The PDK used here is IHP SG13G2 with a modified .lib file: the timing, capacitance and power values were changed, while the .lef, .gds and wire RC files are unchanged. All results below are for the modified .lib, and differ from what the original PDK gives.

==> src/rtl/serdes8_link.sv <==
// Framed 8-bit serial link: start '1', D7..D0, stop '0', OVS clocks per bit.
// Parallel-to-serial transmitter and oversampling receiver sharing clock_ser.
module serdes8_link #(
    parameter int OVS = 4
) (
    input  logic       clock_ser,
    input  logic       reset,
    input  logic       enable,
    input  logic [7:0] data_in,
    output logic       ser_out,
    output logic       busy,
    input  logic       des_enable,
    input  logic       des_in,
    output logic [7:0] data_out,
    output logic       data_valid
);

    localparam int CW = (OVS > 1) ? $clog2(OVS) : 1;
    localparam logic [CW-1:0] SUB_LAST  = CW'(OVS - 1);
    localparam logic [CW-1:0] SUB_PRE   = CW'(OVS - 2);
    localparam logic [CW-1:0] HALF_LAST = CW'(OVS / 2 - 1);

    if (OVS != 1 && OVS != 2 && OVS != 4 && OVS != 8 && OVS != 16) begin : g_ovs_illegal
        $error("serdes8_link: OVS must be 1, 2, 4, 8 or 16");
    end

    typedef enum logic [1:0] {TX_IDLE, TX_START, TX_DATA, TX_STOP} tx_state_t;
    typedef enum logic [1:0] {RX_HUNT, RX_CHECK, RX_DATA, RX_WAIT_IDLE} rx_state_t;

    tx_state_t       tx_state;
    logic [CW-1:0]   tx_sub;
    logic [2:0]      tx_bit;
    logic [7:0]      tx_shreg;

    rx_state_t       rx_state;
    logic [CW-1:0]   rx_sub;
    logic [2:0]      rx_bit;
    logic [6:0]      rx_shreg;
    logic            des_q;

    // Transmitter: a load is accepted whenever busy is low, including the last
    // STOP clock, which is what makes back-to-back frames seamless.
    always_ff @(posedge clock_ser or posedge reset) begin
        if (reset) begin
            tx_state <= TX_IDLE;
            tx_sub   <= '0;
            tx_bit   <= '0;
            tx_shreg <= '0;
            ser_out  <= 1'b0;
            busy     <= 1'b0;
        end else if (enable && !busy) begin
            tx_state <= TX_START;
            tx_sub   <= '0;
            tx_bit   <= '0;
            tx_shreg <= data_in;
            ser_out  <= 1'b1;
            busy     <= 1'b1;
        end else begin
            case (tx_state)
                TX_IDLE: begin
                    ser_out <= 1'b0;
                end
                TX_START: begin
                    if (tx_sub == SUB_LAST) begin
                        tx_sub   <= '0;
                        tx_state <= TX_DATA;
                        ser_out  <= tx_shreg[7];
                    end else begin
                        tx_sub <= tx_sub + 1'b1;
                    end
                end
                TX_DATA: begin
                    if (tx_sub == SUB_LAST) begin
                        tx_sub <= '0;
                        if (tx_bit == 3'd7) begin
                            tx_state <= TX_STOP;
                            ser_out  <= 1'b0;
                            // With one clock per bit the stop bit is itself the last clock
                            if (OVS == 1) busy <= 1'b0;
                        end else begin
                            tx_bit   <= tx_bit + 1'b1;
                            tx_shreg <= {tx_shreg[6:0], 1'b0};
                            ser_out  <= tx_shreg[6];
                        end
                    end else begin
                        tx_sub <= tx_sub + 1'b1;
                    end
                end
                TX_STOP: begin
                    if (tx_sub == SUB_LAST) begin
                        tx_sub   <= '0;
                        tx_state <= TX_IDLE;
                        ser_out  <= 1'b0;
                        busy     <= 1'b0;
                    end else begin
                        if (tx_sub == SUB_PRE) busy <= 1'b0;
                        tx_sub <= tx_sub + 1'b1;
                    end
                end
                default: begin
                    tx_state <= TX_IDLE;
                end
            endcase
        end
    end

    // Receiver: CHECK re-samples mid start bit, so each data sample then lands
    // mid-bit when taken every OVS clocks.
    always_ff @(posedge clock_ser or posedge reset) begin
        if (reset) begin
            des_q      <= 1'b0;
            rx_state   <= RX_HUNT;
            rx_sub     <= '0;
            rx_bit     <= '0;
            rx_shreg   <= '0;
            data_out   <= '0;
            data_valid <= 1'b0;
        end else begin
            des_q      <= des_in;
            data_valid <= 1'b0;
            if (!des_enable) begin
                rx_state <= RX_HUNT;
                rx_sub   <= '0;
                rx_bit   <= '0;
            end else begin
                case (rx_state)
                    RX_HUNT: begin
                        if (des_q) begin
                            rx_sub   <= '0;
                            rx_bit   <= '0;
                            rx_state <= (OVS == 1) ? RX_DATA : RX_CHECK;
                        end
                    end
                    RX_CHECK: begin
                        if (rx_sub == HALF_LAST) begin
                            rx_sub   <= '0;
                            rx_state <= des_q ? RX_DATA : RX_HUNT;
                        end else begin
                            rx_sub <= rx_sub + 1'b1;
                        end
                    end
                    RX_DATA: begin
                        if (rx_sub == SUB_LAST) begin
                            rx_sub   <= '0;
                            rx_bit   <= rx_bit + 1'b1;
                            rx_shreg <= {rx_shreg[5:0], des_q};
                            if (rx_bit == 3'd7) begin
                                data_out   <= {rx_shreg, des_q};
                                data_valid <= 1'b1;
                                rx_state   <= RX_WAIT_IDLE;
                            end
                        end else begin
                            rx_sub <= rx_sub + 1'b1;
                        end
                    end
                    RX_WAIT_IDLE: begin
                        // A trailing D0=1 must not be mistaken for a start bit
                        if (!des_q) rx_state <= RX_HUNT;
                    end
                    default: begin
                        rx_state <= RX_HUNT;
                    end
                endcase
            end
        end
    end

endmodule

==> config.mk <==
export PLATFORM = ihp-sg13g2
export DESIGN_NAME = serdes8_link
export DESIGN_NICKNAME = d
export VERILOG_FILES = /design/src/rtl/serdes8_link.sv
export SDC_FILE = /design/constraint.sdc
export NUM_CORES = 1
export LEC_CHECK = 0
export BUFFER_PORTS_ARGS = -buffer_cell sg13g2_buf_2
export CAP_MARGIN = 30
export CELL_PAD_IN_SITES_DETAIL_PLACEMENT = 1
export CELL_PAD_IN_SITES_GLOBAL_PLACEMENT = 1
export CORE_MARGIN = 35
export CORE_UTILIZATION = 51
export DETAILED_ROUTE_END_ITERATION = 8
export LIB_FILES = /design/modified/sg13g2_stdcell_typ_1p20V_25C.lib
export PLACE_DENSITY_LB_ADDON = 0.1
export SLEW_MARGIN = 20
export SYNTH_ARGS = -nofsm -noshare
export SYNTH_HDL_FRONTEND = slang
export SYNTH_SLANG_ARGS = --single-unit
==> constraint.sdc <==
create_clock -name clock_ser -period 2.9 [get_ports clock_ser]
set_input_delay 0.145 -clock clock_ser [delete_from_list [all_inputs] [get_ports clock_ser]]
set_output_delay 0.145 -clock clock_ser [all_outputs]
set_load 0.05 [all_outputs]
==> ihp-sg13g2_excerpts/config.mk <==
# Some lines of ihp-sg13g2/config.mk
# The design's config.mk overrides what is set with ?=.
export DONT_USE_CELLS += \
sg13g2_lgcp_1 \
sg13g2_sighold \
sg13g2_slgcp_1 \
sg13g2_dfrbp_2
export IO_PLACER_V ?= Metal2
export IO_PLACER_H ?= Metal3
export CORE_MARGIN ?= 17.5
export PLACE_DENSITY ?= 0.65
export MIN_ROUTING_LAYER    ?= Metal2
export MAX_ROUTING_LAYER    ?= Metal5
==> ihp-sg13g2_excerpts/tech.lef <==
# Some lines of ihp-sg13g2/lef/sg13g2_tech.lef
LAYER Metal1
  TYPE ROUTING ;
  DIRECTION HORIZONTAL ;
  PITCH 0.42 ;
  WIDTH 0.16 ;
END Metal1
LAYER Metal2
  TYPE ROUTING ;
  DIRECTION VERTICAL ;
  PITCH 0.48 ;
  WIDTH 0.20 ;
END Metal2
LAYER Metal3
  TYPE ROUTING ;
  DIRECTION HORIZONTAL ;
  PITCH 0.42 ;
  WIDTH 0.20 ;
END Metal3
LAYER Metal4
  TYPE ROUTING ;
  DIRECTION VERTICAL ;
  PITCH 0.48 ;
  WIDTH 0.20 ;
END Metal4
LAYER Metal5
  TYPE ROUTING ;
  DIRECTION HORIZONTAL ;
  PITCH 0.42 ;
  WIDTH 0.20 ;
END Metal5
# Some lines of ihp-sg13g2/lef/sg13g2_stdcell.lef
SITE CoreSite
  CLASS CORE ;
  SIZE 0.48 BY 3.78 ;
END CoreSite
==> ihp-sg13g2_excerpts/setRC.tcl <==
# Some lines of ihp-sg13g2/setRC.tcl
# Resistance in kohm and capacitance in pF, per um of wire. Final timing uses extracted values instead.
set_layer_rc -layer Metal2 -resistance 2.53519E-03 -capacitance 1.69121E-04
set_layer_rc -layer Metal3 -resistance 1.54329E-03 -capacitance 1.82832E-04
set_layer_rc -layer Metal4 -resistance 6.31424E-04 -capacitance 1.66454E-04
set_layer_rc -layer Metal5 -resistance 6.84051E-04 -capacitance 8.57431E-05
set_wire_rc -signal -resistance 2.07259E-03 -capacitance 1.73072E-04
set_wire_rc -clock -resistance 2.48603E-03 -capacitance 1.44812E-04
==> ihp-sg13g2_excerpts/modified/cells.lib <==
/* Modified .lib (not the original IHP SG13G2 values) */
/* Excerpt of the modified library that the flow read. It holds, for a selection of cell families,
   the type with the most instances after synthesis of run 1. It also covers part of the worst setup
   path after layout of run 1. Some of that path's arcs have their delay table, with only the index
   points near the path's slews and loads. Of an arc's conditions, only those that set its delay on
   the path are kept. The other tables are samples, cut to their first index points. Everything else
   is left out. */
/* /design/modified/sg13g2_stdcell_typ_1p20V_25C.lib (modified) */
library (sg13g2_stdcell_typ_1p20V_25C) {
  delay_model : table_lookup;
  capacitive_load_unit (1,pf);
  leakage_power_unit : "1pW";
  time_unit : "1ns";
  voltage_unit : "1V";
  nom_voltage : 1.2;
  power_lut_template (POWER_7x7ds1) {
    variable_1 : input_transition_time;
    variable_2 : total_output_net_capacitance;
  }
  lu_table_template (TIMING_DELAY_7x7ds1) {
    variable_1 : input_net_transition;
    variable_2 : total_output_net_capacitance;
  }
  power_lut_template (passive_POWER_7x1ds1) {
    variable_1 : input_transition_time;
  }
  cell (sg13g2_a21oi_1) {
    area : 9.072;
    cell_leakage_power : 124.78;
    pin (Y) {
      direction : "output";
      function : "!((A1*A2)+B1)";
      max_capacitance : 0.3;
      timing () {
        related_pin : "A1";
        timing_sense : negative_unate;
        timing_type : combinational;
        cell_rise (TIMING_DELAY_7x7ds1) {
          index_1 ("0.0186, 0.0966");
          index_2 ("0.001, 0.0234");
          values ( \
            "0.0473793, 0.18049", \
            "0.0733743, 0.213274" \
          );
        }
      }
    }
    pin (A1) {
      direction : "input";
      capacitance : 0.00424963;
    }
    pin (A2) {
      direction : "input";
      capacitance : 0.00429978;
    }
    pin (B1) {
      direction : "input";
      capacitance : 0.00405839;
    }
  }
  cell (sg13g2_and2_1) {
    area : 9.072;
    cell_leakage_power : 220.176;
    pin (X) {
      direction : "output";
      function : "(A*B)";
      max_capacitance : 0.3;
    }
    pin (A) {
      direction : "input";
      capacitance : 0.00302565;
    }
    pin (B) {
      direction : "input";
      capacitance : 0.00301798;
    }
  }
  cell (sg13g2_and2_2) {
    area : 10.8864;
    pin (X) {
      direction : "output";
      function : "(A*B)";
      max_capacitance : 0.6;
      timing () {
        related_pin : "B";
        timing_sense : positive_unate;
        timing_type : combinational;
        cell_rise (TIMING_DELAY_7x7ds1) {
          index_1 ("0.174, 0.3294");
          index_2 ("0.001, 0.0468");
          values ( \
            "0.225588, 0.350852", \
            "0.283338, 0.414359" \
          );
        }
      }
    }
    pin (A) {
      direction : "input";
      capacitance : 0.00302098;
    }
    pin (B) {
      direction : "input";
      capacitance : 0.00303833;
    }
  }
  cell (sg13g2_and3_1) {
    area : 12.7008;
    pin (X) {
      direction : "output";
      function : "(A*B*C)";
      max_capacitance : 0.3;
      timing () {
        related_pin : "B";
        timing_sense : positive_unate;
        timing_type : combinational;
        cell_rise (TIMING_DELAY_7x7ds1) {
          index_1 ("0.0186, 0.0966, 0.174");
          index_2 ("0.001, 0.0234");
          values ( \
            "0.154603, 0.272332", \
            "0.202458, 0.321312", \
            "0.237987, 0.359438" \
          );
        }
      }
    }
    pin (A) {
      direction : "input";
      capacitance : 0.00301751;
    }
    pin (B) {
      direction : "input";
      capacitance : 0.00299215;
    }
    pin (C) {
      direction : "input";
      capacitance : 0.00300175;
    }
  }
  cell (sg13g2_and3_2) {
    area : 12.7008;
    pin (X) {
      direction : "output";
      function : "(A*B*C)";
      max_capacitance : 0.6;
      timing () {
        related_pin : "C";
        timing_sense : positive_unate;
        timing_type : combinational;
        cell_rise (TIMING_DELAY_7x7ds1) {
          index_1 ("0.0186, 0.0966, 0.174");
          index_2 ("0.001, 0.0468");
          values ( \
            "0.195017, 0.333717", \
            "0.241851, 0.380983", \
            "0.277549, 0.41862" \
          );
        }
      }
    }
    pin (A) {
      direction : "input";
      capacitance : 0.00303981;
    }
    pin (B) {
      direction : "input";
      capacitance : 0.00300351;
    }
    pin (C) {
      direction : "input";
      capacitance : 0.00300813;
    }
  }
  cell (sg13g2_buf_1) {
    area : 7.2576;
    cell_leakage_power : 133.484;
    pin (X) {
      direction : "output";
      function : "A";
      max_capacitance : 0.3;
      timing () {
        related_pin : "A";
        timing_sense : positive_unate;
        timing_type : combinational;
        cell_rise (TIMING_DELAY_7x7ds1) {
          index_1 ("0.0186, 0.0966, 0.174");
          index_2 ("0.0234, 0.039, 0.0648");
          values ( \
            "0.162594, 0.224036, 0.325455", \
            "0.210411, 0.271954, 0.373213", \
            "0.240798, 0.302224, 0.403653" \
          );
        }
      }
    }
    pin (A) {
      direction : "input";
      capacitance : 0.00237656;
    }
  }
  cell (sg13g2_dfrbpq_1) {
    area : 48.9888;
    cell_leakage_power : 1204.82;
    pin (Q) {
      direction : "output";
      function : "IQ";
      max_capacitance : 0.3;
      timing () {
        related_pin : "CLK";
        timing_sense : non_unate;
        timing_type : rising_edge;
        cell_rise (TIMING_DELAY_7x7ds1) {
          index_1 ("0.0186, 0.0966");
          index_2 ("0.0234, 0.039");
          values ( \
            "0.321256, 0.384064", \
            "0.376568, 0.439544" \
          );
        }
      }
    }
    pin (CLK) {
      direction : "input";
      capacitance : 0.00315744;
      internal_power () {
        rise_power (passive_POWER_7x1ds1) {
          index_1 ("0.0186, 0.0966");
          values ( \
            "0.0124829, 0.0120464" \
          );
        }
      }
    }
    pin (D) {
      direction : "input";
      capacitance : 0.00161837;
    }
    pin (RESET_B) {
      direction : "input";
      capacitance : 0.00579879;
    }
    ff (IQ,IQN) {
      clear : "RESET_B'";
      clocked_on : "CLK";
      next_state : "D";
    }
  }
  cell (sg13g2_inv_1) {
    area : 5.4432;
    cell_leakage_power : 141.127;
    pin (Y) {
      direction : "output";
      function : "!(A)";
      max_capacitance : 0.3;
      timing () {
        related_pin : "A";
        timing_sense : negative_unate;
        timing_type : combinational;
        cell_rise (TIMING_DELAY_7x7ds1) {
          index_1 ("0.0186, 0.0966, 0.174");
          index_2 ("0.001, 0.0234");
          values ( \
            "0.034343, 0.141778", \
            "0.0665218, 0.212723", \
            "0.082597, 0.26892" \
          );
        }
      }
    }
    pin (A) {
      direction : "input";
      capacitance : 0.0028101;
    }
  }
  cell (sg13g2_mux2_1) {
    area : 18.144;
    cell_leakage_power : 364.582;
    pin (X) {
      direction : "output";
      function : "(!S*A0)+(S*A1)";
      max_capacitance : 0.3;
      timing () {
        related_pin : "S";
        timing_sense : negative_unate;
        timing_type : combinational;
        when : "(A0 * !A1)";
        cell_fall (TIMING_DELAY_7x7ds1) {
          index_1 ("0.174, 0.3294, 0.6408");
          index_2 ("0.001, 0.0234");
          values ( \
            "0.204862, 0.274702", \
            "0.237209, 0.307149", \
            "0.284522, 0.354487" \
          );
        }
      }
      internal_power () {
        related_pin : "S";
        rise_power (POWER_7x7ds1) {
          index_1 ("0.0186, 0.0966");
          index_2 ("0.001, 0.0234, 0.039");
          values ( \
            "0.011346, 0.0118217, 0.0118561", \
            "0.0112318, 0.0116834, 0.0117564" \
          );
        }
      }
    }
    pin (A0) {
      direction : "input";
      capacitance : 0.00291958;
    }
    pin (A1) {
      direction : "input";
      capacitance : 0.00302884;
    }
    pin (S) {
      direction : "input";
      capacitance : 0.00530283;
    }
  }
  cell (sg13g2_nand3_1) {
    area : 9.072;
    cell_leakage_power : 162.164;
    pin (Y) {
      direction : "output";
      function : "!(A*B*C)";
      max_capacitance : 0.3;
      timing () {
        related_pin : "A";
        timing_sense : negative_unate;
        timing_type : combinational;
        cell_rise (TIMING_DELAY_7x7ds1) {
          index_1 ("0.0186, 0.0966");
          index_2 ("0.001, 0.0234, 0.039");
          values ( \
            "0.0251062, 0.0875995, 0.129973", \
            "0.0483083, 0.129721, 0.173457" \
          );
        }
      }
      internal_power () {
        related_pin : "C";
        rise_power (POWER_7x7ds1) {
          index_1 ("0.0186, 0.0966");
          index_2 ("0.001, 0.0234");
          values ( \
            "0.00279404, 0.0028082", \
            "0.00254182, 0.00268145" \
          );
        }
      }
    }
    pin (A) {
      direction : "input";
      capacitance : 0.00270698;
    }
    pin (B) {
      direction : "input";
      capacitance : 0.00282892;
    }
    pin (C) {
      direction : "input";
      capacitance : 0.00280042;
    }
  }
  cell (sg13g2_nor2_1) {
    area : 7.2576;
    cell_leakage_power : 115.264;
    pin (Y) {
      direction : "output";
      function : "!(A+B)";
      max_capacitance : 0.3;
      timing () {
        related_pin : "A";
        timing_sense : negative_unate;
        timing_type : combinational;
        cell_rise (TIMING_DELAY_7x7ds1) {
          index_1 ("0.0186, 0.0966");
          index_2 ("0.001, 0.0234");
          values ( \
            "0.039431, 0.162542", \
            "0.061674, 0.191798" \
          );
        }
      }
    }
    pin (A) {
      direction : "input";
      capacitance : 0.00316231;
    }
    pin (B) {
      direction : "input";
      capacitance : 0.00303582;
    }
  }
  cell (sg13g2_o21ai_1) {
    area : 9.072;
    cell_leakage_power : 187.427;
    pin (Y) {
      direction : "output";
      function : "!((A1+A2)*B1)";
      max_capacitance : 0.3;
      timing () {
        related_pin : "A1";
        timing_sense : negative_unate;
        timing_type : combinational;
        cell_rise (TIMING_DELAY_7x7ds1) {
          index_1 ("0.0186, 0.0966");
          index_2 ("0.001, 0.0234");
          values ( \
            "0.0755309, 0.252699", \
            "0.107744, 0.289316" \
          );
        }
      }
    }
    pin (A1) {
      direction : "input";
      capacitance : 0.00445045;
    }
    pin (A2) {
      direction : "input";
      capacitance : 0.00440959;
    }
    pin (B1) {
      direction : "input";
      capacitance : 0.00423671;
    }
  }
  cell (sg13g2_or2_1) {
    area : 9.072;
    cell_leakage_power : 186.13;
    pin (X) {
      direction : "output";
      function : "(A+B)";
      max_capacitance : 0.3;
      timing () {
        related_pin : "A";
        timing_sense : positive_unate;
        timing_type : combinational;
        cell_rise (TIMING_DELAY_7x7ds1) {
          index_1 ("0.0186, 0.0966, 0.174");
          index_2 ("0.001, 0.0234, 0.039");
          values ( \
            "0.0992054, 0.21532, 0.291762", \
            "0.164614, 0.281649, 0.358185", \
            "0.206795, 0.325361, 0.401824" \
          );
        }
      }
    }
    pin (A) {
      direction : "input";
      capacitance : 0.00313531;
    }
    pin (B) {
      direction : "input";
      capacitance : 0.00291734;
    }
  }
  cell (sg13g2_xor2_1) {
    area : 14.5152;
    cell_leakage_power : 432.472;
    pin (X) {
      direction : "output";
      function : "(A^B)";
      max_capacitance : 0.3;
      timing () {
        related_pin : "A";
        timing_sense : non_unate;
        timing_type : combinational;
        cell_rise (TIMING_DELAY_7x7ds1) {
          index_1 ("0.0186, 0.0966, 0.174");
          index_2 ("0.001, 0.0234");
          values ( \
            "0.0757568, 0.24596", \
            "0.112668, 0.288659", \
            "0.135257, 0.324603" \
          );
        }
      }
    }
    pin (A) {
      direction : "input";
      capacitance : 0.00700923;
    }
    pin (B) {
      direction : "input";
      capacitance : 0.00626544;
    }
  }
}
The following results are with the modified .lib, not the original.
# Use of the excerpt's cells after synthesis of run 1

Instances and area:

| cell type        | number | total area (µm²) |
|---|---|---|
| dfrbpq_1         | 41     | 2008.5 |
| mux2_1           | 30     | 544.3 |
| nand3_1          | 11     | 99.8 |
| o21ai_1          | 9      | 81.6 |
| a21oi_1          | 7      | 63.5 |
| nor2_1           | 6      | 43.5 |
| inv_1            | 6      | 32.7 |
| xor2_1           | 4      | 58.1 |
| and2_1           | 4      | 36.3 |
| buf_1            | 3      | 21.8 |
| and3_1           | 2      | 25.4 |
| and3_2           | 1      | 12.7 |
| and2_2           | 1      | 10.9 |
| or2_1            | 1      | 9.1 |
| other types (13) | 33     | 344.7 |
| all cells        | 159    | 3392.9 |

# Worst setup path after layout of run 1, arc by arc

Extracted parasitics: loads include the wires, and delays are computed at the effective capacitance, not at the whole load.

Path type: register to register
Clock arrival at the launching flip-flop: 0.3373 ns

Arcs:

| cell type | timing arc | transitions | input wire delay (ns) | input transition (ns) | load capacitance (pF) | cell delay (ns) | arrival at the output (ns) |
|---|---|---|---|---|---|---|---|
| dfrbpq_1  | CLK->Q     | rise->rise  | 0.0000                | 0.0639                | 0.0343                | 0.3968          | 0.7341 |
| and2_2    | B->X       | rise->rise  | 0.0005                | 0.2092                | 0.0164                | 0.2812          | 1.0159 |
| and3_2    | C->X       | rise->rise  | 0.0001                | 0.0835                | 0.0138                | 0.2728          | 1.2888 |
| and3_1    | B->X       | rise->rise  | 0.0001                | 0.0842                | 0.0105                | 0.2452          | 1.5342 |
| buf_1     | A->X       | rise->rise  | 0.0001                | 0.0935                | 0.0467                | 0.3000          | 1.8343 |
| mux2_1    | S->X       | rise->fall  | 0.0006                | 0.2750                | 0.0028                | 0.2316          | 2.0665 |

Arrival time: 2.0665 ns
Required time: 3.0751 ns
Setup slack: 1.0086 ns

The following results are with the modified .lib, not the original.
==> qor.txt, run 1 <==
outcome -> finished, final reports clean
clock sink count -> 41
Crit path max-delay family -> simple AND/OR/NAND/NOR gates
Die X -> 152 um
IR drop worst, VDD -> 2980 uV
clock group share of total power -> 19.3%
Critical R2R Launch -> rx_state[1]$_DFFE_PP0P_
Slew @ Worst Pin -> 0.376 ns
final WL -> 5540 um
Metal4 GRT Util -> 0%
vias in the first global route -> 1386
Post-Syn Instances -> 159
worst reg2reg path depth -> 5
fillcell total -> 368
kind of end point of the critical path -> register
Worst-path clk slew -> 0.07 ns
Layout Utilization -> 61.8%
initial antenna violation count -> 0
Die Area -> 23000 sq um
Flop pwr share -> 63.9%
Layout area overhead -> 11.8%
cell taking the most area after synthesis -> dfrbpq_1
switching share of power -> 18.8%
flip-flop and latch count after synthesis -> 41
GRT Residual Overflow -> 0
crit path time final -> 1.89 ns
most common cell after layout, fill and taps aside -> dfrbpq_1
clk root buf -> buf_4
compound-cell area share of the yosys netlist -> 5.29%
CORE AREA -> 6130 sq um
Synth area leaders -> dfrbpq_1 (59%), mux2_1 (16%), nand3_1 (2.9%), o21ai_1 (2.4%), a21oi_1 (1.9%)
fmax -> 0.529 GHz
Crit path largest cell delay -> 0.40 ns
Max Slew Vio Count -> 0
cell depth of the worst setup path -> 5
post-synthesis cell area -> 3390 sq um
cell-internal power -> 0.00138 W
Routed wire per std cell -> 27.3 um
Post-DP HPWL -> 4350 um
Setup Viol. Count Final -> 0
TritonCTS clock tree -> built
Lkg Pwr -> 245 nW
Worst-Skew Late Latency -> 0.34 ns
Arrival @ worst endpoint -> 2.07 ns
most frequent cells in the layout -> dfrbpq_1 (41), mux2_1 (30), buf_2 (24)
pwr/cell area -> 447 nW/um^2
post-route ant nets -> 0
CP required -> 3.08 ns
post-synthesis mux area share -> 16.6%
busiest grt layer -> Metal2
max-fanout violation count -> 0
Simple-Gate Fraction of Synth Area -> 14.2%
Pre-antenna DRT Iters -> 6
CP Class -> reg2reg
initial drt markers -> 93
average size of a mapped cell -> 21.3 sq um
global-route wire length before repair -> 9040 um
Startpoint Class -> register
Post-Syn Nets -> 172
Logic pwr share -> 16.8%
CP cell instances -> and2_2 -> and3_2 -> and3_1 -> buf_1 -> mux2_1
Resize count post-CTS -> 0
n_diodes -> 0
DRC -> 0
post-synth cell types -> 27
Fin Setup TNS -> 0 ns
largest net degree at the start of global routing -> 9
# Max-Cap Violations -> 0
Hold EP -> tx_shreg[5]$_DFFE_PP0P_
# rows -> 20
largest family of logic cells by synthesized area -> multiplexers
DR vias/cell -> 5.98
Num CTS Buffers -> 9
min-delay src -> data_in[5]
worst r2r dst -> data_out[3]$_DFFE_PP0P_
Worst R2R Setup Slack -> 1.01 ns
clk_skew -> 0.00421 ns
global routing usage on Metal3 -> 5.87%
Net Sw Power -> 0.000319 W
total track usage -> 3.44%
Placed Instances -> 186
Yosys Warn Count -> 1
CTS max path bufs -> 2
Port Buffer Count -> 23
Slew HR -> 85.0%
unrepaired setup endpoints after global routing -> no
IO Pins -> 24
worst hold path class -> in2reg
GPL Wtd Cong -> 0.499
htree depth -> 3
Initial Util -> 55.3%
overall via count from detail_route -> 1213
tap cells -> 0
share of cells above drive strength 1 -> 18.2%
xor and xnor area share after synthesis -> 1.71%
PnR Total Power -> 0.00170 W
Max FO, Critical Path -> 8
WHS Path Cells -> 2
fin cells -> 203
CP max stage cell -> dfrbpq_1
Die Y -> 152 um
Metal2 GRT Util -> 8.14%
Crit path buffers/inverters -> 1
Final Hold Vio Count -> 0
Tcrit/Tclk final -> 65.2%
NumNets Final -> 211
Yosys top cell area share -> 59.2%
Seq/Total Area, Yosys -> 59.2%
Fin Hold WS -> 0.0373 ns
## registers in the layout, indices dropped and copies added, names as in the netlist
name        cells
tx_state        2
data_out        8
tx_shreg        8
ser_out         1
data_valid      1
tx_bit          3
tx_sub          2
rx_shreg        7
rx_sub          2
busy            1
rx_bit          3
rx_state        2
des_q           1
## area by class of cell
class                      instances  area (sq um)  area share (%)
timing repair buffer              34           299            7.89
clock inverter                     7          38.1            1.00
inverter                           6          32.7           0.861
clock buffer                       9           131            3.44
sequential                        41          2010            53.0
multi-input combinational        106          1280            33.8
## Yosys cell counts
master and count:
a21o_1 1, a21oi_1 7, a22oi_1 2, and2_1 4
and2_2 1, and3_1 2, and3_2 1, buf_1 3
buf_2 1, buf_4 1, buf_8 1, dfrbpq_1 41
inv_1 6, mux2_1 30, mux2_2 1, nand2_1 7
nand2b_1 6, nand3_1 11, nand3b_1 3, nand4_1 3
nor2_1 6, nor2b_1 5, nor2b_2 1, nor3_1 1
o21ai_1 9, or2_1 1, xor2_1 4
## worst max path at each step
| stage | from | endpoint | slack, ns |
|---|---|---|---|
| 2_1_floorplan | reset | busy$_DFFE_PP0P_ | 0.98 |
| 3_5_place_dp | rx_state[1]$_DFFE_PP0P_ | data_out[7]$_DFFE_PP0P_ | 1.01 |
| 4_1_cts | rx_state[1]$_DFFE_PP0P_ | data_out[7]$_DFFE_PP0P_ | 0.99 |
| 5_1_grt | rx_state[1]$_DFFE_PP0P_ | data_out[3]$_DFFE_PP0P_ | 0.91 |
| 6_report | rx_state[1]$_DFFE_PP0P_ | data_out[3]$_DFFE_PP0P_ | 1.01 |
| 3_3_place_gp | rx_state[1]$_DFFE_PP0P_ | data_out[3]$_DFFE_PP0P_ | 1.08 |
## layer usage
metal | wire [um] | vias to the layer above
Metal1 | - | 668
Metal5 | 0 | -
Metal4 | 55 | 0
Metal2 | 3020 | 537
Metal3 | 2460 | 8
## through the flow
stage / setup WS (ns) / instance area [sq um]
floorplan: 0.980 / 3390
global placement: 1.08 / 3610
detailed placement: 1.01 / 3610
CTS: 0.990 / 3790
global route: 0.908 / 3790
finish: 1.01 / 3790
## power groups by stage
stage          sequential, W  combinational (W)  clock [W]
2_1_floorplan        0.00111           0.000209          0
3_3_place_gp         0.00110           0.000271          0
3_5_place_dp         0.00110           0.000284          0
4_1_cts              0.00109           0.000288   0.000335
5_1_grt              0.00110           0.000312   0.000356
6_report             0.00108           0.000284   0.000327
## cells by family after synthesis
kind of cell | count (synthesis)
multiplexers | 31
XOR/XNOR | 4
AND/OR/NAND/NOR | 52
buffers and inverters | 12
flip-flops | 41
AO/OA/AOI/OAI | 19
## what timing repair did
action / in CTS / in global routing
setup buffers: 0 / 0
hold endpoints to repair: 1 / 0
hold buffers: 1 / 0
setup endpoints to repair: 0 / 0
Power figures use the tool's default switching activity.
==> run 2, diff against run 1 <==
- CORE_UTILIZATION: 51 -> 43
- clock period: 2.9 -> 1.72 ns (I/O delays scaled with it)
The following results are with the modified .lib, not the original.
==> run 2 against run 1 <==
Clock skew increased by 0.0090 ns. Global-route usage decreased by 0.18 points. Via count increased by 5.9%. Clock-buffer cell count unchanged. Critical endpoint is now data_out[6]$_DFFE_PP0P_. Worst setup slack got worse by 0.92 ns. Utilization decreased by 8.1 points. Critical path type unchanged.
==> qor.txt, run 2 (synthesis results as in run 1) <==
outcome -> finished, final reports clean
fmax -> 0.614 GHz (+16%)
CP Class -> reg2reg
global-route wire length before repair -> 9480 um (+4.9%)
DR WL Metal3 -> 2690 um (+9.4%)
n_diodes -> 0 (unchanged)
Metal2 WL -> 3300 um (+9.2%)
Port Buffer Count -> 23 (unchanged)
unrepaired setup endpoints after global routing -> no
Worst-Skew Late Latency -> 0.34 ns (about the same)
htree depth -> 3 (unchanged)
overall via count from detail_route -> 1285 (+5.9%)
Place WS -> 0.0383 ns (-0.972 ns)
CP max stage cell -> dfrbpq_2
GPL Wtd Cong -> 0.498 (-0.30%)
Flop pwr share -> 63.0% (-0.9 points)
kind of end point of the critical path -> register
Post-DP HPWL -> 4510 um (+3.6%)
CP required -> 1.89 ns (-1.19 ns)
most frequent cells in the layout -> dfrbpq_1 (40), mux2_1 (30), buf_2 (30)
crit path time final -> 1.63 ns (-0.263 ns)
most common cell after layout, fill and taps aside -> dfrbpq_1
share of cells above drive strength 1 -> 21.0% (+2.8 points)
Slew @ Worst Pin -> 0.372 ns (-0.00394 ns)
NumNets Final -> 222 (+5.2%)
Worst-path clk slew -> 0.07 ns (about the same)
TritonCTS clock tree -> built
clk_skew -> 0.0132 ns (+0.00897 ns)
Net Sw Power -> 0.000548 W (+72%)
Arrival @ worst endpoint -> 1.80 ns (-0.27 ns)
clk root buf -> buf_4
final std cell area, no fill -> 3950 sq um (+4.2%)
initial drt markers -> 47 (-49%)
Routed wire per std cell -> 28.0 um (+2.8%)
largest net degree at the start of global routing -> 9 (unchanged)
DP Area -> 3650 sq um (+1.1%)
IO Pins -> 24 (unchanged)
# Max-Cap Violations -> 0 (unchanged)
GRT Residual Overflow -> 0 (unchanged)
Fin Setup TNS -> 0 ns (unchanged)
Die Area -> 25200 sq um (+9.8%)
Logic pwr share -> 17.6% (+0.8 points)
Initial Util -> 46.2% (-9.1 points)
Die X -> 159 um (+4.8%)
IR drop worst, VDD -> 3700 uV (+24%)
tap cells -> 0 (unchanged)
Final Hold Vio Count -> 0 (unchanged)
clock group share of total power -> 19.4% (about the same)
DRC -> 0 (unchanged)
worst setup margin -> 0.0913 ns (-0.917 ns)
Tcrit/Tclk final -> 94.7% (+29 points)
cell-internal power -> 0.00234 W (+70%)
Layout area overhead -> 16.4%
total track usage -> 3.26% (-0.18 points)
vias in the first global route -> 1423 (+2.7%)
Max FO, Critical Path -> 5 (-3)
CP cell instances -> and2_2 -> and3_2 -> and3_1 -> buf_2 -> mux2_1
initial antenna violation count -> 0 (unchanged)
worst hold path class -> in2reg
DR vias/cell -> 6.00 (+0.49%)
Setup Viol. Count Final -> 0 (unchanged)
post-route ant nets -> 0 (unchanged)
max-fanout violation count -> 0 (unchanged)
Post-CTS Setup Inserts -> 0 (unchanged)
Slew HR -> 85.2% (+0.16 points)
fillcell total -> 454 (+23%)
Max Slew Vio Count -> 0 (unchanged)
Crit path largest cell delay -> 0.33 ns (-0.07 ns)
DR WL Metal4 -> 6 um (-89%)
CORE AREA -> 7340 sq um (+20%)
pwr/cell area -> 732 nW/um^2 (+64%)
switching share of power -> 18.9% (+0.13 points)
Lkg Pwr -> 349 nW (+43%)
biggest regs -> data_out x8, tx_shreg x8, rx_shreg x7
Startpoint Class -> register
Die Y -> 159 um (+4.8%)
final WL -> 6000 um (+8.4%)
# rows -> 22 (+10%)
CTS max path bufs -> 2 (unchanged)
clock sink count -> 41 (unchanged)
Num CTS Buffers -> 9 (unchanged)
Pre-antenna DRT Iters -> 4 (-2)
[run 2: cell types whose count changed in the layout (fill, tap and decap cells not counted), sizes merged]
| cell | change |
|---|---|
| buf | +4 |
| dlygate4sd3 | +7 |
[run 2: metal layers]
| layer | GRT usage, % | part of all wire, % |
|---|---|---|
| Metal5 | 0 | 0 |
| Metal3 | 5.46 | 45 |
| Metal2 | 7.84 | 55 |
| Metal4 | 0 | 0.10 |
[run 2: stage by stage]
step | utilization (%) | power (W) | cells | hold slack, ns
final | 53.8 | 0.00289 | 214 | 0.0287
after global routing | 53.8 | 0.00300 | 214 | 0.0158
after CTS | 53.8 | 0.00291 | 214 | 0.0157
after detailed placement | 49.6 | 0.00234 | 190 | 0.220
after global placement | 49.6 | 0.00232 | 190 | 0.220
after floorplan | - | 0.00221 | 159 | 0.133
[run 2: cell type report]
type | count | area, sq um | share of cell area [%]
multi-input cells | 106 | 1280 | 32.5
clock buffers | 9 | 131 | 3.31
inverters | 6 | 34.5 | 0.873
repair buffers | 45 | 454 | 11.5
flip-flops and latches | 41 | 2010 | 50.9
clock inverters | 7 | 38.1 | 0.965
[run 2: path summary, 6_finish.rpt]
| check | from | end | slack [ns] | cells past startpoint |
|---|---|---|---|---|
| setup reg to reg | rx_sub[1]$_DFFE_PP0P_ | data_out[6]$_DFFE_PP0P_ | 0.09 | 5 |
| setup / recovery | rx_sub[1]$_DFFE_PP0P_ | data_out[6]$_DFFE_PP0P_ | 0.09 | 5 |
| min in group asynchronous | reset | rx_sub[0]$_DFFE_PP0P_ | 0.18 | 2 |
| hold reg to reg | data_out[4]$_DFFE_PP0P_ | data_out[4]$_DFFE_PP0P_ | 0.44 | 1 |
| hold / removal | data_in[0] | tx_shreg[0]$_DFFE_PP0P_ | 0.03 | 3 |
| max in group asynchronous | reset | tx_shreg[7]$_DFFE_PP0P_ | 1.00 | 4 |
[run 2: worst max-delay path: cells and delay by family (launching register included)]
family	cells	cell delay, ns
flops	1	0.33
buf+inv	1	0.18
simple gates	3	0.76
mux	1	0.19
[run 2: power groups by stage]
stage | logic, W | clock network, W | registers, W
2_1_floorplan | 0.000353 | 0 | 0.00186
3_3_place_gp | 0.000472 | 0 | 0.00184
3_5_place_dp | 0.000490 | 0 | 0.00185
4_1_cts | 0.000513 | 0.000578 | 0.00182
5_1_grt | 0.000551 | 0.000618 | 0.00183
6_report | 0.000508 | 0.000562 | 0.00182
[run 2: what timing repair did]
item	in CTS	in global routing
hold buffers	8	0
gates resized for setup	2	1
setup endpoints to repair	3	8
hold endpoints to repair	8	0
==> run 3, diff against run 2 <==
==> constraint.sdc (replaced) <==
create_clock -name clock_ser -period 1.72 [get_ports clock_ser]
set_input_delay 0.344 -clock clock_ser [delete_from_list [all_inputs] [get_ports clock_ser]]
set_output_delay 0.344 -clock clock_ser [all_outputs]
set_load 0.05 [all_outputs]
The following results are with the modified .lib, not the original.
==> run 3 against run 2 <==
Clock-buffer cell count stayed put. Via count down 0.47%. Sequential power about the same. Routed wire length shrank 4.1%. Combinational power shrank 4.5%. Worst setup slack better by 0.0084 ns. Hold slack better by 0.090 ns. Register-to-register slack is essentially flat. Die area unchanged. Sequential cell count unchanged. Clock skew shrank 0.0060 ns. Final cell count decreased by 3.7%.
==> qor.txt, run 3 (synthesis results as in run 1) <==
outcome -> finished, final reports clean
Slew HR -> 84.2% (-1.0 points)
final WL -> 5750 um (-4.1%)
Tcrit/Tclk final -> 94.2% (-0.49 points)
Slew @ Worst Pin -> 0.397 ns (+0.0251 ns)
DR vias/cell -> 6.21 (+3.4%)
share of cells above drive strength 1 -> 20.4% (-0.64 points)
Max Slew Vio Count -> 0 (unchanged)
fmax -> 0.617 GHz (+0.52%)
unrepaired setup endpoints after global routing -> no
Layout area overhead -> 12.4%
IR drop worst, VDD -> 3730 uV (+0.71%)
tap cells -> 0 (unchanged)
most common cell after layout, fill and taps aside -> dfrbpq_1
TritonCTS clock tree -> built
CP Class -> reg2reg
fillcell total -> 479 (+5.5%)
most frequent cells in the layout -> dfrbpq_1 (41), mux2_1 (30), buf_2 (28)
worst r2r dst -> data_out[6]$_DFFE_PP0P_
fin cells -> 206 (-3.7%)
total track usage -> 3.22% (-0.045 points)
global-route wire length before repair -> 9210 um (-2.8%)
NumNets Final -> 214 (-3.6%)
kind of end point of the critical path -> register
Max FO, Critical Path -> 5 (unchanged)
crit path time final -> 1.62 ns (-0.00839 ns)
# rows -> 22 (unchanged)
n_diodes -> 0 (unchanged)
Die Y -> 159 um (unchanged)
Final Hold Vio Count -> 0 (unchanged)
Pre-antenna DRT Iters -> 4 (unchanged)
Num CTS Buffers -> 9 (unchanged)
# Max-Cap Violations -> 0 (unchanged)
DRC -> 0 (unchanged)
CP max stage cell -> dfrbpq_1
Startpoint Class -> register
CP cell instances -> and2_2 -> and3_2 -> and3_1 -> buf_2 -> mux2_1
Fin Setup TNS -> 0 ns (unchanged)
Placed Instances -> 190 (unchanged)
max-fanout violation count -> 0 (unchanged)
Hold EP -> des_q$_DFF_PP0_
biggest regs -> data_out x8, tx_shreg x8, rx_shreg x7
Post-DP HPWL -> 4500 um (-0.16%)
pwr/cell area -> 752 nW/um^2 (+2.7%)
clk root buf -> buf_4
htree depth -> 3 (unchanged)
Crit path largest cell delay -> 0.34 ns (about the same)
Critical R2R Launch -> rx_sub[1]$_DFFE_PP0P_
Routed wire per std cell -> 27.9 um (-0.41%)
CP required -> 1.90 ns (about the same)
Lkg Pwr -> 354 nW (+1.4%)
Arrival @ worst endpoint -> 1.80 ns (about the same)
WHS Path Cells -> 1 (-2)
GRT Residual Overflow -> 0 (unchanged)
CORE AREA -> 7340 sq um (unchanged)
clk_skew -> 0.00715 ns (-0.00603 ns)
post-route ant nets -> 0 (unchanged)
GPL Wtd Cong -> 0.498 (about the same)
Worst-Skew Late Latency -> 0.35 ns (about the same)
largest net degree at the start of global routing -> 9 (unchanged)
Worst R2R Setup Slack -> 0.1 ns (about the same)
worst reg2reg path depth -> 5 (unchanged)
initial drt markers -> 55 (+17%)
IO Pins -> 24 (unchanged)
vias in the first global route -> 1405 (-1.3%)
min-delay src -> des_in
CTS max path bufs -> 2 (unchanged)
Port Buffer Count -> 23 (unchanged)
clock sink count -> 41 (unchanged)
Die X -> 159 um (unchanged)
Initial Util -> 46.2% (unchanged)
initial antenna violation count -> 0 (unchanged)
Die Area -> 25200 sq um (unchanged)
worst hold path class -> in2reg
Worst-path clk slew -> 0.06 ns (about the same)
overall via count from detail_route -> 1279 (-0.47%)
Setup Viol. Count Final -> 0 (unchanged)
## run 3: how the worst max path moves through the flow
stage,start,end,slack [ns]
after global placement,rx_sub[1]$_DFFE_PP0P_,data_out[4]$_DFFE_PP0P_,0.11
after CTS,rx_sub[1]$_DFFE_PP0P_,data_out[6]$_DFFE_PP0P_,0.03
after floorplan,rx_state[1]$_DFFE_PP0P_,data_out[0]$_DFFE_PP0P_,0.15
final,rx_sub[1]$_DFFE_PP0P_,data_out[6]$_DFFE_PP0P_,0.1
after detailed placement,rx_sub[1]$_DFFE_PP0P_,data_out[6]$_DFFE_PP0P_,0.06
after global routing,rx_sub[1]$_DFFE_PP0P_,data_out[6]$_DFFE_PP0P_,0.03
## run 3: critical path, delay by kind of cell, from the launching register on
kind	cells	cell delay [ns]
mux	1	0.19
buf+inv	1	0.18
simple gates	3	0.75
flops	1	0.34
## run 3: per-stage QoR
stage	setup slack [ns]	hold slack, ns	utilization (%)	total power, W	cell area [sq um]
2_1_floorplan	0.152	0.371	-	0.00221	3390
3_3_place_gp	0.110	0.386	49.6	0.00232	3640
3_5_place_dp	0.0633	0.394	49.6	0.00234	3640
4_1_cts	0.0325	0.105	51.9	0.00289	3810
5_1_grt	0.0337	0.0789	51.9	0.00298	3810
6_report	0.0997	0.119	51.9	0.00287	3810
## run 3: routing by layer
metal | wire length (um) | global-route usage (%) | share of wire (%) | vias up
Metal5 | 0 | 0 | 0 | -
Metal4 | 20 | 0 | 0.35 | 0
Metal3 | 2570 | 5.40 | 45 | 6
Metal2 | 3160 | 7.70 | 55 | 595
Metal1 | - | - | - | 678
## run 3: power by group
group / switching [W] / internal [W]
clock: 0.000235 / 0.000325
combinational: 0.000211 / 0.000274
sequential: 0.0000955 / 0.00173
total: 0.000541 / 0.00233
## run 3: what timing repair did
action,CTS,global route
hold buffers,0,0
setup buffers,0,0
resized for setup,0,2
setup endpoints to repair,0,8
## run 3: final cells by class
type,instances,area (sq um),share of cell area [%]
Timing Repair Buffer,37,319,8.37
Clock inverter,7,38.1,0.999
Multi-Input combinational cell,106,1280,33.6
Sequential cell,41,2010,52.7
Inverter,6,34.5,0.904
Clock buffer,9,131,3.43
